### src/rtl/fixed_point_sqrt.sv
// rtl/fixed_point_sqrt.sv - multi-cycle restoring square root of a signed fixed-point operand
// Two radicand bits per cycle; negative operands short-circuit to DONE with invalid set.
module fixed_point_sqrt #(
    parameter int WIDTH = 32,
    parameter int FBITS = 10
) (
    input  logic             clk,
    input  logic             reset,
    input  logic             start,
    input  logic [WIDTH-1:0] radicand,
    output logic [WIDTH-1:0] root,
    output logic             ready,
    output logic             busy,
    output logic             invalid
);

    localparam int E_W   = WIDTH + FBITS;
    localparam int ITER  = E_W / 2;
    localparam int CNT_W = $clog2(ITER + 1);

    typedef enum logic [1:0] {
        IDLE = 2'd0,
        CALC = 2'd1,
        DONE = 2'd2
    } state_t;

    state_t             state_q, state_d;
    logic [E_W-1:0]     e_q, e_d;
    logic [ITER+1:0]    rem_q, rem_d;
    logic [ITER-1:0]    q_q, q_d;
    logic [CNT_W-1:0]   cnt_q, cnt_d;
    logic [WIDTH-1:0]   root_q, root_d;
    logic               ready_q, ready_d;
    logic               invalid_q, invalid_d;

    logic               accept;
    logic [ITER+1:0]    trial;
    logic [ITER+1:0]    test_val;
    logic               take;
    logic [ITER-1:0]    q_next;

    assign accept   = start && ((state_q == IDLE) || (state_q == DONE));
    // The remainder never exceeds ITER significant bits before the shift, so its top bits can drop.
    assign trial    = {rem_q[ITER-1:0], e_q[E_W-1 -: 2]};
    assign test_val = {q_q, 2'b01};
    assign take     = (trial >= test_val);
    assign q_next   = {q_q[ITER-2:0], take};

    always_comb begin
        state_d   = state_q;
        e_d       = e_q;
        rem_d     = rem_q;
        q_d       = q_q;
        cnt_d     = cnt_q;
        root_d    = root_q;
        ready_d   = ready_q;
        invalid_d = invalid_q;

        case (state_q)
            CALC: begin
                e_d   = e_q << 2;
                rem_d = take ? (trial - test_val) : trial;
                q_d   = q_next;
                cnt_d = cnt_q + CNT_W'(1);
                if (cnt_q == CNT_W'(ITER - 1)) begin
                    state_d = DONE;
                    root_d  = WIDTH'(q_next);
                end
            end
            DONE: begin
                ready_d = 1'b1;
            end
            default: begin
            end
        endcase

        if (accept) begin
            e_d       = {radicand, {FBITS{1'b0}}};
            rem_d     = '0;
            q_d       = '0;
            cnt_d     = '0;
            root_d    = '0;
            ready_d   = 1'b0;
            invalid_d = radicand[WIDTH-1];
            state_d   = radicand[WIDTH-1] ? DONE : CALC;
        end
    end

    always_ff @(posedge clk or posedge reset) begin
        if (reset) begin
            state_q   <= IDLE;
            e_q       <= '0;
            rem_q     <= '0;
            q_q       <= '0;
            cnt_q     <= '0;
            root_q    <= '0;
            ready_q   <= 1'b0;
            invalid_q <= 1'b0;
        end else begin
            state_q   <= state_d;
            e_q       <= e_d;
            rem_q     <= rem_d;
            q_q       <= q_d;
            cnt_q     <= cnt_d;
            root_q    <= root_d;
            ready_q   <= ready_d;
            invalid_q <= invalid_d;
        end
    end

    assign root    = root_q;
    assign ready   = ready_q;
    assign busy    = (state_q == CALC);
    assign invalid = invalid_q;

endmodule

### config.mk
export PLATFORM = asap7
export DESIGN_NAME = fixed_point_sqrt
export DESIGN_NICKNAME = d
export VERILOG_FILES = /design/src/rtl/fixed_point_sqrt.sv
export SDC_FILE = /design/constraint.sdc
export NUM_CORES = 1
export LEC_CHECK = 0
export ABC_CLOCK_PERIOD_IN_PS = 1090
export BUFFER_PORTS_ARGS = -buffer_cell BUFx2_ASAP7_75t_R
export CAP_MARGIN = 20
export CELL_PAD_IN_SITES_DETAIL_PLACEMENT = 0
export CELL_PAD_IN_SITES_GLOBAL_PLACEMENT = 2
export CORE_UTILIZATION = 44
export CORNER = TC
export CTS_BUF_LIST = BUFx16f_ASAP7_75t_R
export CTS_CLUSTER_SIZE = 10
export DETAILED_ROUTE_END_ITERATION = 12
export GPL_ROUTABILITY_DRIVEN = 0
export GPL_TIMING_DRIVEN = 0
export PLACE_DENSITY_LB_ADDON = 0.12
export SLEW_MARGIN = 0
export SYNTH_ARGS = -nofsm -noshare
export SYNTH_HDL_FRONTEND = slang
export SYNTH_SLANG_ARGS = --single-unit
### constraint.sdc
# times in ps, capacitances in fF
create_clock -name clk -period 1090 [get_ports clk]
set_input_delay 54.5 -clock clk [delete_from_list [all_inputs] [get_ports clk]]
set_output_delay 54.5 -clock clk [all_outputs]
set_load 10 [all_outputs]
==> results of run 1 <==
==> area by class of cell <==
| type | count | area share (%) |
|---|---|---|
| inverter | 90 | 3.50 |
| clock buffer | 9 | 2.55 |
| buffer | 61 | 4.37 |
| tie | 115 | 4.45 |
| clock inverter | 7 | 1.03 |
| sequential | 104 | 34.8 |
| timing repair buffer | 60 | 4.51 |
| tap | 108 | 2.78 |
| multi-input combinational | 426 | 42.0 |
==> cells by family (layout without fill, tap and decap cells) <==
| family | Yosys count | count (layout) | share of synthesized area (%) |
|---|---|---|---|
| AO/OA/AOI/OAI | 201 | 201 | 24.4 |
| XOR/XNOR | 44 | 44 | 7.44 |
| adder cells (fa/ha/maj) | 12 | 12 | 1.72 |
| buffers and inverters | 151 | 227 | 9.26 |
| flip-flops | 104 | 104 | 41.1 |
| other | 2 | 115 | 0.0912 |
| AND/OR/NAND/NOR | 169 | 169 | 16.0 |
==> power groups by stage <==
| stage | clock network (uW) | logic (uW) | registers [uW] |
|---|---|---|---|
| 6_report | 113 | 551 | 189 |
| 5_1_grt | 117 | 574 | 192 |
| 3_5_place_dp | 0 | 548 | 192 |
| 4_1_cts | 114 | 550 | 190 |
| 3_3_place_gp | 0 | 544 | 192 |
| 2_1_floorplan | 0 | 490 | 187 |
==> cells in the final DEF (no fill, tap or decap), drive strengths merged, types with 4 or more instances in the layout <==
master,synthesis,layout
AO31,4,4
AO21,48,48
AO22,6,6
OA21,16,16
OR4,4,4
XNOR2,41,41
OAI21,31,31
MAJ,11,11
AO32,27,27
NOR2,6,6
DFFASRHQN,104,104
OA211,45,45
AND2,28,28
TIELO,1,11
OAI22,15,15
BUF,61,130
OR3,42,42
NAND2,59,59
AND3,13,13
AND4,6,6
TIEHI,1,104
OR2,4,4
INV,90,95
==> worst min path at each step <==
| stage | start | end | slack (ps) | cells past startpoint |
|---|---|---|---|---|
| detailed placement | q_q[0] | root[1] | 62 | 1 |
| global placement | q_q[0] | root[1] | 60 | 1 |
| floorplan | q_q[0] | root[1] | 57 | 1 |
| CTS | reset | root[5] | 18 | 2 |
| global route | reset | root[5] | 20 | 2 |
| finish | reset | root[5] | 17 | 2 |
==> flip-flops by register name, indices dropped and copies added, names as in the netlist <==
register	cells
cnt_q	5
e_q	32
invalid	1
q_q	21
ready	1
rem_q	21
root	21
state_q	2
==> per-layer routing <==
| metal | up-vias | global-route usage [%] |
|---|---|---|
| M1 | 2575 | - |
| M2 | 3932 | 22.3 |
| M3 | 343 | 17.8 |
| M4 | 63 | 1.89 |
| M5 | 0 | 2.61 |
| M6 | 0 | 0 |
| M7 | - | 0 |
==> critical path: stages, from the launching register on <==
cell and delay [ps]:
DFFASRHQNx1 79, INVx1 42, NAND2x1 63, INVx1 31, BUFx2 45, BUFx2 47
BUFx2 46
==> cell usage after synthesis, drive strengths merged, types with 2 or more instances <==
cell         n
AO21        48
AND4         6
OA21        16
AO31         4
AO32        27
AO22         6
BUF         61
NAND2       59
XNOR2       41
AO211        2
OAI22       15
NOR2         6
OR4          4
INV         90
MAJ         11
AND2        28
DFFASRHQN  104
OR3         42
XOR2         3
NAND3        3
AND5         2
AND3        13
AO221        2
OR2          4
OA211       45
OAI21       31
==> per-stage QoR <==
step	power, uW	setup slack (ps)	area (sq um)	utilization [%]	hold slack (ps)
after global placement	736	632	108	50.5	60.5
after floorplan	678	666	101	-	57.4
after global routing	884	613	113	52.8	19.7
after detailed placement	740	630	109	50.9	61.9
after CTS	854	628	113	52.8	17.6
final	853	628	113	52.8	17.4
==> flow_summary.json, run 1 <==
{
  "period_needed_ps": 462,
  "avgRoutedWirePerCell_um": 2.14,
  "synth_area_leaders": "DFFASRHQNx1 41%, XNOR2x2 6.0%, OA211x2 5.5%",
  "rows": 54,
  "setup_tns_ps": 0,
  "clock.fmax_mhz": 2160,
  "core-area_sq_um": 214,
  "yosys_warnings": 1,
  "dp.cells": 964,
  "first_pass_iters": 4,
  "hold_violations": 0,
  "track_usage_pct": 9.09,
  "min_path_type": "input port to asynchronous set/reset pin",
  "power_per_cell_area_nw_per_um2": 7530,
  "cp-end-kind": "primary output",
  "regToRegEndpoint": "rem_q[14]",
  "syn_to_final_growth_pct": 18.0,
  "p_seq_share_pct": 22.2,
  "synth_top_cell_area_share_pct": 41.1,
  "critical_path_class": "register to primary output",
  "route.m4.wl_um": 137,
  "ys_ff_latch": 104,
  "routed_wl_um": 2100,
  "vias_per_cell": 7.05,
  "top_layer": "M5",
  "crit_end": "busy",
  "maxSlewHeadroom_pct": 69.6,
  "ys_seq_area_share_pct": 41.1,
  "power_switching_uw": 349,
  "ys.flop_type": "DFFASRHQNx1",
  "p_int_uw": 503,
  "maxCapViolCount": 0,
  "pwr-share-clk_pct": 13.2,
  "fin_crit_sh_pct": 42.4,
  "htree_levels": 3,
  "root_buffer": "BUFx16f",
  "drv_slew": 0,
  "die_area_sq_um": 281,
  "path_max_fanout": 10,
  "finClkSkew_ps": 6.48,
  "r2r-start": "e_q[41]",
  "worstPathRequired_ps": 1036,
  "p_comb_share_pct": 64.6,
  "route.detailed.drc": 0,
  "syn_inst": 683,
  "drt_iter0_drc": 141,
  "setup_violations": 0,
  "arrival_ps": 408,
  "status": "complete, no violations",
  "grt_max_degree": 43,
  "wl_m3_um": 1010,
  "via_count": 6913,
  "fin_cells": 980,
  "fillers": 1161,
  "tightest_slew_ps": 97.1,
  "hold_buffers": 0,
  "cts_tree": "done",
  "ir_drop_v": 0.00207,
  "cts.path.max_buffers": 2,
  "cts_made_buffers": 9,
  "syn_avg_cell_area_sq_um": 0.140,
  "wl_m2_um": 881,
  "sw_frac_of_total_pct": 40.9,
  "ios": 70,
  "grt_first_pass_wirelength_um": 3280,
  "clk_latency_ps": 52,
  "fp.dieW_um": 16.8,
  "rsz0062_at_grt": "false",
  "port_buffers": 58,
  "nNetsFinal": 903,
  "async_flop_share_pct": 100,
  "postRouteAntennaNets": 0,
  "synth_area_sq_um": 95.9,
  "cts_resized": 0,
  "multi_input_area_sq_um": 47.5,
  "drive_gt1_share_pct": 33.3,
  "cts_setup_buffers": 0,
  "grt_pass1_vias": 6333,
  "start_util_pct": 44.8,
  "synth_top_cell_by_area": "DFFASRHQNx1",
  "n_antenna_cell": 0,
  "clock-sinks": 104,
  "p_leak_uw": 0.0789,
  "hpwl_um": 1550,
  "ff2ff_setup_slack_ps": 630,
  "startpoint_type": "register",
  "register_area_sq_um": 39.4,
  "clk_pin_slew_ps": 15,
  "ff2ff_path_depth": 13,
  "cp-startpoint": "state_q[0]",
  "grt.overflow.total": 0,
  "synth_cell_types": 41,
  "die_h_um": 16.8
}
No activity file was read; power rests on OpenSTA's default activity.
==> inputs of run 2 (changes only) <==
--- a/config.mk
+++ b/config.mk
@@ -5,12 +5,12 @@
 export SDC_FILE = /design/constraint.sdc
 export NUM_CORES = 1
 export LEC_CHECK = 0
-export ABC_CLOCK_PERIOD_IN_PS = 1090
+export ABC_CLOCK_PERIOD_IN_PS = 420
 export BUFFER_PORTS_ARGS = -buffer_cell BUFx2_ASAP7_75t_R
 export CAP_MARGIN = 20
 export CELL_PAD_IN_SITES_DETAIL_PLACEMENT = 0
 export CELL_PAD_IN_SITES_GLOBAL_PLACEMENT = 2
-export CORE_UTILIZATION = 44
+export CORE_UTILIZATION = 37
 export CORNER = TC
 export CTS_BUF_LIST = BUFx16f_ASAP7_75t_R
 export CTS_CLUSTER_SIZE = 10
==> constraint.sdc (replaced) <==
# times in ps, capacitances in fF
create_clock -name clk -period 420 [get_ports clk]
set_input_delay 21 -clock clk [delete_from_list [all_inputs] [get_ports clk]]
set_output_delay 21 -clock clk [all_outputs]
set_load 10 [all_outputs]
==> run 2 against run 1 <==
Effect of this change: the run now ends with negative setup slack unresolved; clock-buffer cell count unchanged; die area is 17% higher; largest cell class unchanged; clock skew decreased by 1.0 ps; utilization down 6.9 points; final area up 3.7%; routed wire length increased by 9.0%; hold slack got worse by 10 ps; largest power group unchanged.
==> flow_summary.json, run 2 (synthesis results as in run 1) <==
{
  "drv_slew": 0,
  "track_usage_pct": 8.53,
  "cpMaxStageDelayCell": "DFFASRHQNx1",
  "core-area_sq_um": 255,
  "drive_gt1_share_pct": 36.9,
  "dp.cells": 974,
  "clock.fmax_mhz": 2380,
  "start_util_pct": 37.5,
  "first_pass_iters": 4,
  "finalPower_uw": 2270,
  "finClkSkew_ps": 5.47,
  "status": "finished, violations left",
  "power_per_cell_area_nw_per_um2": 19300,
  "critical_path_class": "register to register",
  "largest_register": "e_q",
  "die_h_um": 18.1,
  "setup_violations": 1,
  "drt_iter0_drc": 192,
  "layout_commonest_cell": "BUFx2",
  "grt.overflow.total": 0,
  "worstPathRequired_ps": 462,
  "fp.dieW_um": 18.1,
  "postRouteAntennaNets": 0,
  "failed_checks": "negative setup slack",
  "arrival_ps": 463,
  "maxSlewHeadroom_pct": 55.4,
  "hpwl_um": 1660,
  "path_max_fanout": 6,
  "via_count": 7264,
  "grt_first_pass_wirelength_um": 3540,
  "hold_violations": 0,
  "crit_top_cell": "OA211x2",
  "largest_register_ffs": 32,
  "rows": 59,
  "maxCapViolCount": 0,
  "mostFrequentLayoutCells": "145 x BUFx2, 104 x DFFASRHQNx1, 104 x TIEHIx1",
  "slowest_delay_ps": 63,
  "clock-sinks": 104,
  "fin_cells": 1034,
  "fin_crit_sh_pct": 100,
  "root_buffer": "BUFx16f",
  "rsz0062_at_grt": "true",
  "grt_max_degree": 42,
  "sw_frac_of_total_pct": 40.9,
  "cts.path.max_buffers": 2,
  "layout_setup_ws_ps": -0.952,
  "route.detailed.drc": 0,
  "p_seq_share_pct": 21.6,
  "power_switching_uw": 929,
  "vias_per_cell": 7.03,
  "htree_levels": 3,
  "tightest_slew_ps": 143,
  "avgRoutedWirePerCell_um": 2.21,
  "p_comb_share_pct": 65.6,
  "grt_pass1_vias": 6665,
  "nNetsFinal": 947,
  "cts_tree": "done",
  "die_area_sq_um": 328,
  "cts_made_buffers": 9,
  "syn_to_final_growth_pct": 22.4,
  "ir_drop_v": 0.00555,
  "port_buffers": 58,
  "cp-end-kind": "register",
  "pwr-share-clk_pct": 12.8,
  "min_path_type": "input port to register",
  "clk_pin_slew_ps": 16,
  "cp_cell_sequence": "NAND2x1 -> INVx1 -> FAx1 -> MAJx2 -> OA211x2 -> OA21x2 -> OA211x2 -> OR3x1 -> BUFx6f -> BUFx12f -> OA211x2 -> AND4x1 -> OR3x1",
  "startpoint_type": "register",
  "routed_wl_um": 2290,
  "p_leak_uw": 0.0827,
  "ios": 70,
  "p_int_uw": 1340,
  "n_antenna_cell": 0,
  "clk_latency_ps": 51,
  "period_needed_ps": 421
}
## run 2: cell types whose count changed in the layout (fill, tap and decap cells not counted)
cell and delta:
NAND2x1 -2, CKINVDCx10 -1, NAND2x2 +2, INVx3 -1
BUFx24 -2, INVx1 -2, BUFx3 +9, BUFx16f +2
BUFx12f +1, INVx4 -2, BUFx2 +34, INVx2 +3
CKINVDCx5p33 +2, CKINVDCx6p67 +1
## run 2: power by group through the flow
stage	clock network [uW]	logic, uW	registers, uW
after floorplan	0	1270	486
after global placement	0	1420	499
after detailed placement	0	1430	498
after CTS	296	1480	491
after global routing	304	1550	497
final	291	1490	490
## run 2: layer usage
layer	vias up	wire length (um)	part of all wire, %	GRT usage [%]
M1	2664	-	-	-
M2	4195	914	40	19.7
M3	367	1160	51	18.1
M4	38	166	7.3	1.93
M5	0	42	1.8	1.79
M6	0	0	0	0
M7	-	0	0	0
## run 2: worst paths after layout
| check | from | endpoint | slack [ps] | depth (start not counted) |
|---|---|---|---|---|
| max | e_q[41] | rem_q[18] | -1 | 13 |
| min | radicand[3] | e_q[13] | 7 | 3 |
| max reg2reg | e_q[41] | rem_q[18] | -1 | 13 |
| min reg2reg | q_q[2] | root[3] | 61 | 1 |
| max in group asynchronous | reset | rem_q[18] | 306 | 4 |
| min in group asynchronous | reset | e_q[31] | 12 | 3 |
## run 2: area by class of cell
type,instances,area [sq um]
Fill cell,1334,138
Multi-Input combinational cell,426,47.6
Tap cell,118,3.44
Timing Repair Buffer,104,8.25
Buffer,61,5.09
Clock inverter,7,1.60
Sequential cell,104,39.4
Tie cell,115,5.03
Clock buffer,9,2.89
Inverter,90,4.01
## run 2: repair_timing
action,in CTS,in global routing
gates cloned,2,0
endpoints found under the hold margin,45,0
setup endpoints to repair,23,21
resized for setup,8,0
hold buffers,33,0
pin swaps,8,6
setup buffers,6,3
## run 2: critical path, delay by kind of cell (launching register included)
kind	cells	cell delay [ps]
adders and majority gates	2	62
DFF	1	63
AOI/OAI and AO/OA	4	130
and+or+nand+nor	4	95
buffers and inverters	3	60
## run 2: stage by stage
stage / hold slack, ps / area (sq um) / util (%) / TNS (ps) / worst slack, ps
6_report: 7.11 / 117 / 45.9 / -0.952 / -0.952
2_1_floorplan: 28.9 / 101 / - / -4.35 / -3.77
3_3_place_gp: 45.7 / 108 / 42.5 / -378 / -36.8
4_1_cts: 3.59 / 117 / 45.8 / -142 / -15.2
5_1_grt: 5.38 / 117 / 45.9 / -61.6 / -12.7
3_5_place_dp: 45.8 / 109 / 42.7 / -392 / -39.3
==> inputs of run 3 (changes only) <==
--- a/config.mk
+++ b/config.mk
@@ -5,12 +5,13 @@
 export SDC_FILE = /design/constraint.sdc
 export NUM_CORES = 1
 export LEC_CHECK = 0
+export ABC_AREA = 1
 export ABC_CLOCK_PERIOD_IN_PS = 420
 export BUFFER_PORTS_ARGS = -buffer_cell BUFx2_ASAP7_75t_R
 export CAP_MARGIN = 20
 export CELL_PAD_IN_SITES_DETAIL_PLACEMENT = 0
 export CELL_PAD_IN_SITES_GLOBAL_PLACEMENT = 2
-export CORE_UTILIZATION = 37
+export CORE_UTILIZATION = 36
 export CORNER = TC
 export CTS_BUF_LIST = BUFx16f_ASAP7_75t_R
 export CTS_CLUSTER_SIZE = 10
==> run 3 against run 2 <==
Effect of this change: the flow now finishes without violations; clock power hardly changed; final area is 3.0% lower; routed wire length is 6.3% lower; synthesized cell count is 5.0% higher; clock-buffer cell count stayed put.
==> flow_summary.json, run 3 <==
{
  "core-area_sq_um": 263,
  "synth_cell_types": 37,
  "hp-start": "radicand[16]",
  "nNetsFinal": 948,
  "slowest_delay_ps": 54,
  "fin_crit_sh_pct": 90.1,
  "setup_violations": 0,
  "die_area_sq_um": 334,
  "arrival_ps": 405,
  "drt_iter0_drc": 150,
  "grt_max_degree": 38,
  "synthAdderAreaFrac_pct": 0.488,
  "maxSlewHeadroom_pct": 73.6,
  "startpoint_type": "register",
  "ys_seq_area_share_pct": 41.3,
  "mostFrequentLayoutCells": "133 x INVx1, 106 x BUFx2, 104 x DFFASRHQNx1, 104 x TIEHIx1",
  "routed_wl_um": 2150,
  "setup_tns_ps": 0,
  "yosys.area_share.simple_pct": 15.9,
  "ff2ff_path_depth": 10,
  "holdPathStages": 3,
  "hold_violations": 0,
  "rows": 60,
  "start_util_pct": 36.3,
  "multi_input_area_sq_um": 46.0,
  "synth_area_sq_um": 95.5,
  "maxCapViolCount": 0,
  "synth_compound_area_share_pct": 26.0,
  "finClkSkew_ps": 7.97,
  "drv_slew": 0,
  "fillers": 1406,
  "rsz0062_at_grt": "false",
  "syn_to_final_growth_pct": 19.2,
  "place_area_sq_um": 109,
  "htree_levels": 3,
  "synth_comb_area_leader": "compound AO/OA/AOI/OAI gates",
  "cp-end-kind": "register",
  "cts_made_buffers": 9,
  "cpMaxStageDelayCell": "DFFASRHQNx1",
  "root_buffer": "BUFx16f",
  "register_area_sq_um": 39.4,
  "synthMostInstantiatedCell": "INVx1",
  "vias_per_cell": 6.60,
  "synth_top_cell_area_share_pct": 41.3,
  "power_per_cell_area_nw_per_um2": 14700,
  "grt_first_pass_wirelength_um": 3410,
  "cp.depth": 10,
  "synth_area_leaders": "DFFASRHQNx1 41%, OAI21x1 7.0%, INVx1 6.1%",
  "hpwl_um": 1670,
  "syn_inst": 717,
  "track_usage_pct": 7.86,
  "via_count": 6847,
  "cts.path.max_buffers": 2,
  "die_h_um": 18.3,
  "n_antenna_cell": 0,
  "ios": 70,
  "hold_path_end": "e_q[26]",
  "grt.overflow.total": 0,
  "cp-startpoint": "q_q[0]",
  "largest_register": "e_q",
  "tightest_slew_ps": 84.3,
  "first_pass_iters": 4,
  "regToRegEndpoint": "rem_q[10]",
  "path_max_fanout": 10,
  "largest_register_ffs": 32,
  "syn_avg_cell_area_sq_um": 0.133,
  "clk_pin_slew_ps": 17,
  "clk_latency_ps": 53,
  "cp_top_family": "simple AND/OR/NAND/NOR gates",
  "postRouteAntennaNets": 0,
  "fp.dieW_um": 18.3,
  "clock-sinks": 104,
  "avgRoutedWirePerCell_um": 2.07,
  "status": "complete, no violations",
  "design_area_sq_um": 114,
  "route.detailed.drc": 0,
  "drive_gt1_share_pct": 23.2,
  "ir_drop_v": 0.00852,
  "ff2ff_setup_slack_ps": 42,
  "worstPathRequired_ps": 447,
  "cp_cell_sequence": "INVx1 -> FAx1 -> NAND3x1 -> AOI21x1 -> NAND3x2 -> INVx2 -> NOR2x2 -> BUFx4f -> NOR2x1 -> OAI22x1",
  "p_leak_uw": 0.0793,
  "r2r-start": "q_q[0]",
  "synth_top_cell_by_area": "DFFASRHQNx1",
  "critical_path_class": "register to register",
  "yosys_warnings": 1,
  "cts_setup_buffers": 0,
  "clock.fmax_mhz": 2640,
  "port_buffers": 58,
  "grt_pass1_vias": 6525,
  "ys_ff_latch": 104,
  "layout_commonest_cell": "INVx1",
  "ys.flop_type": "DFFASRHQNx1",
  "period_needed_ps": 378,
  "synth_xor_xnor_area_share_pct": 5.74,
  "crit_buf_inv": 3,
  "async_flop_share_pct": 100,
  "min_path_type": "input port to register",
  "synth_top_cells_by_count": "134 x INVx1, 104 x DFFASRHQNx1, 57 x AO21x1, 57 x OAI21x1, 55 x NOR2x1",
  "cts_tree": "done",
  "final_util_pct": 43.2
}
-- run 3: tightest hold or removal path: stages --
cell and delay [ps]:
BUFx2 15, AO32x1 18, AO21x1 17
-- run 3: how the worst max path moves through the flow --
stage and end:
5_1_grt rem_q[10], 2_1_floorplan rem_q[10], 6_report rem_q[10], 3_3_place_gp rem_q[4], 3_5_place_dp rem_q[12], 4_1_cts rem_q[10]
-- run 3: kinds of logic (layout without fill, tap and decap cells) --
logic type	after synthesis	after routing
AND/OR/NAND/NOR	164	164
adder cells (fa/ha/maj)	3	3
buffers and inverters	186	273
flip-flops	104	104
XOR/XNOR	34	34
other	2	115
AO/OA/AOI/OAI	224	224
-- run 3: through the flow --
step | setup slack (ps) | total power [uW] | instances | hold WS [ps]
after floorplan | 77.1 | 1260 | 830 | 31.9
after global placement | 11.7 | 1390 | 1008 | 49.6
after detailed placement | 39.0 | 1390 | 1011 | 36.1
after CTS | 37.5 | 1690 | 1037 | 0.0926
after global routing | 20.4 | 1750 | 1037 | 0.569
final | 41.6 | 1680 | 1037 | 3.45
-- run 3: cell type report --
cell class	count	area share, %
buffer	43	3.15
inverter	143	5.65
tap	120	3.07
timing repair buffer	71	5.30
tie	115	4.42
multi-input combinational	425	40.4
clock inverter	7	0.832
sequential	104	34.6
clock buffer	9	2.54
-- run 3: report_power, final --
| group | leakage [uW] | internal [uW] | switching [uW] |
|---|---|---|---|
| combinational | 0.0576 | 391 | 622 |
| clock | 0.00561 | 159 | 133 |
| sequential | 0.0161 | 323 | 47.7 |
-- run 3: repair_timing --
item / CTS / global route
setup endpoints to repair: 0 / 0
hold buffers: 10 / 0
endpoints found under the hold margin: 20 / 0
gates resized for setup: 0 / 0
-- run 3: metal layers --
layer  vias up  track usage [%]  wire length [um]
M1        2613                -                 -
M2        3905             18.4               885
M3         280             16.2              1080
M4          49             1.89               136
M5           0             1.82                45
M6           0                0                 0
M7           -                0                 0
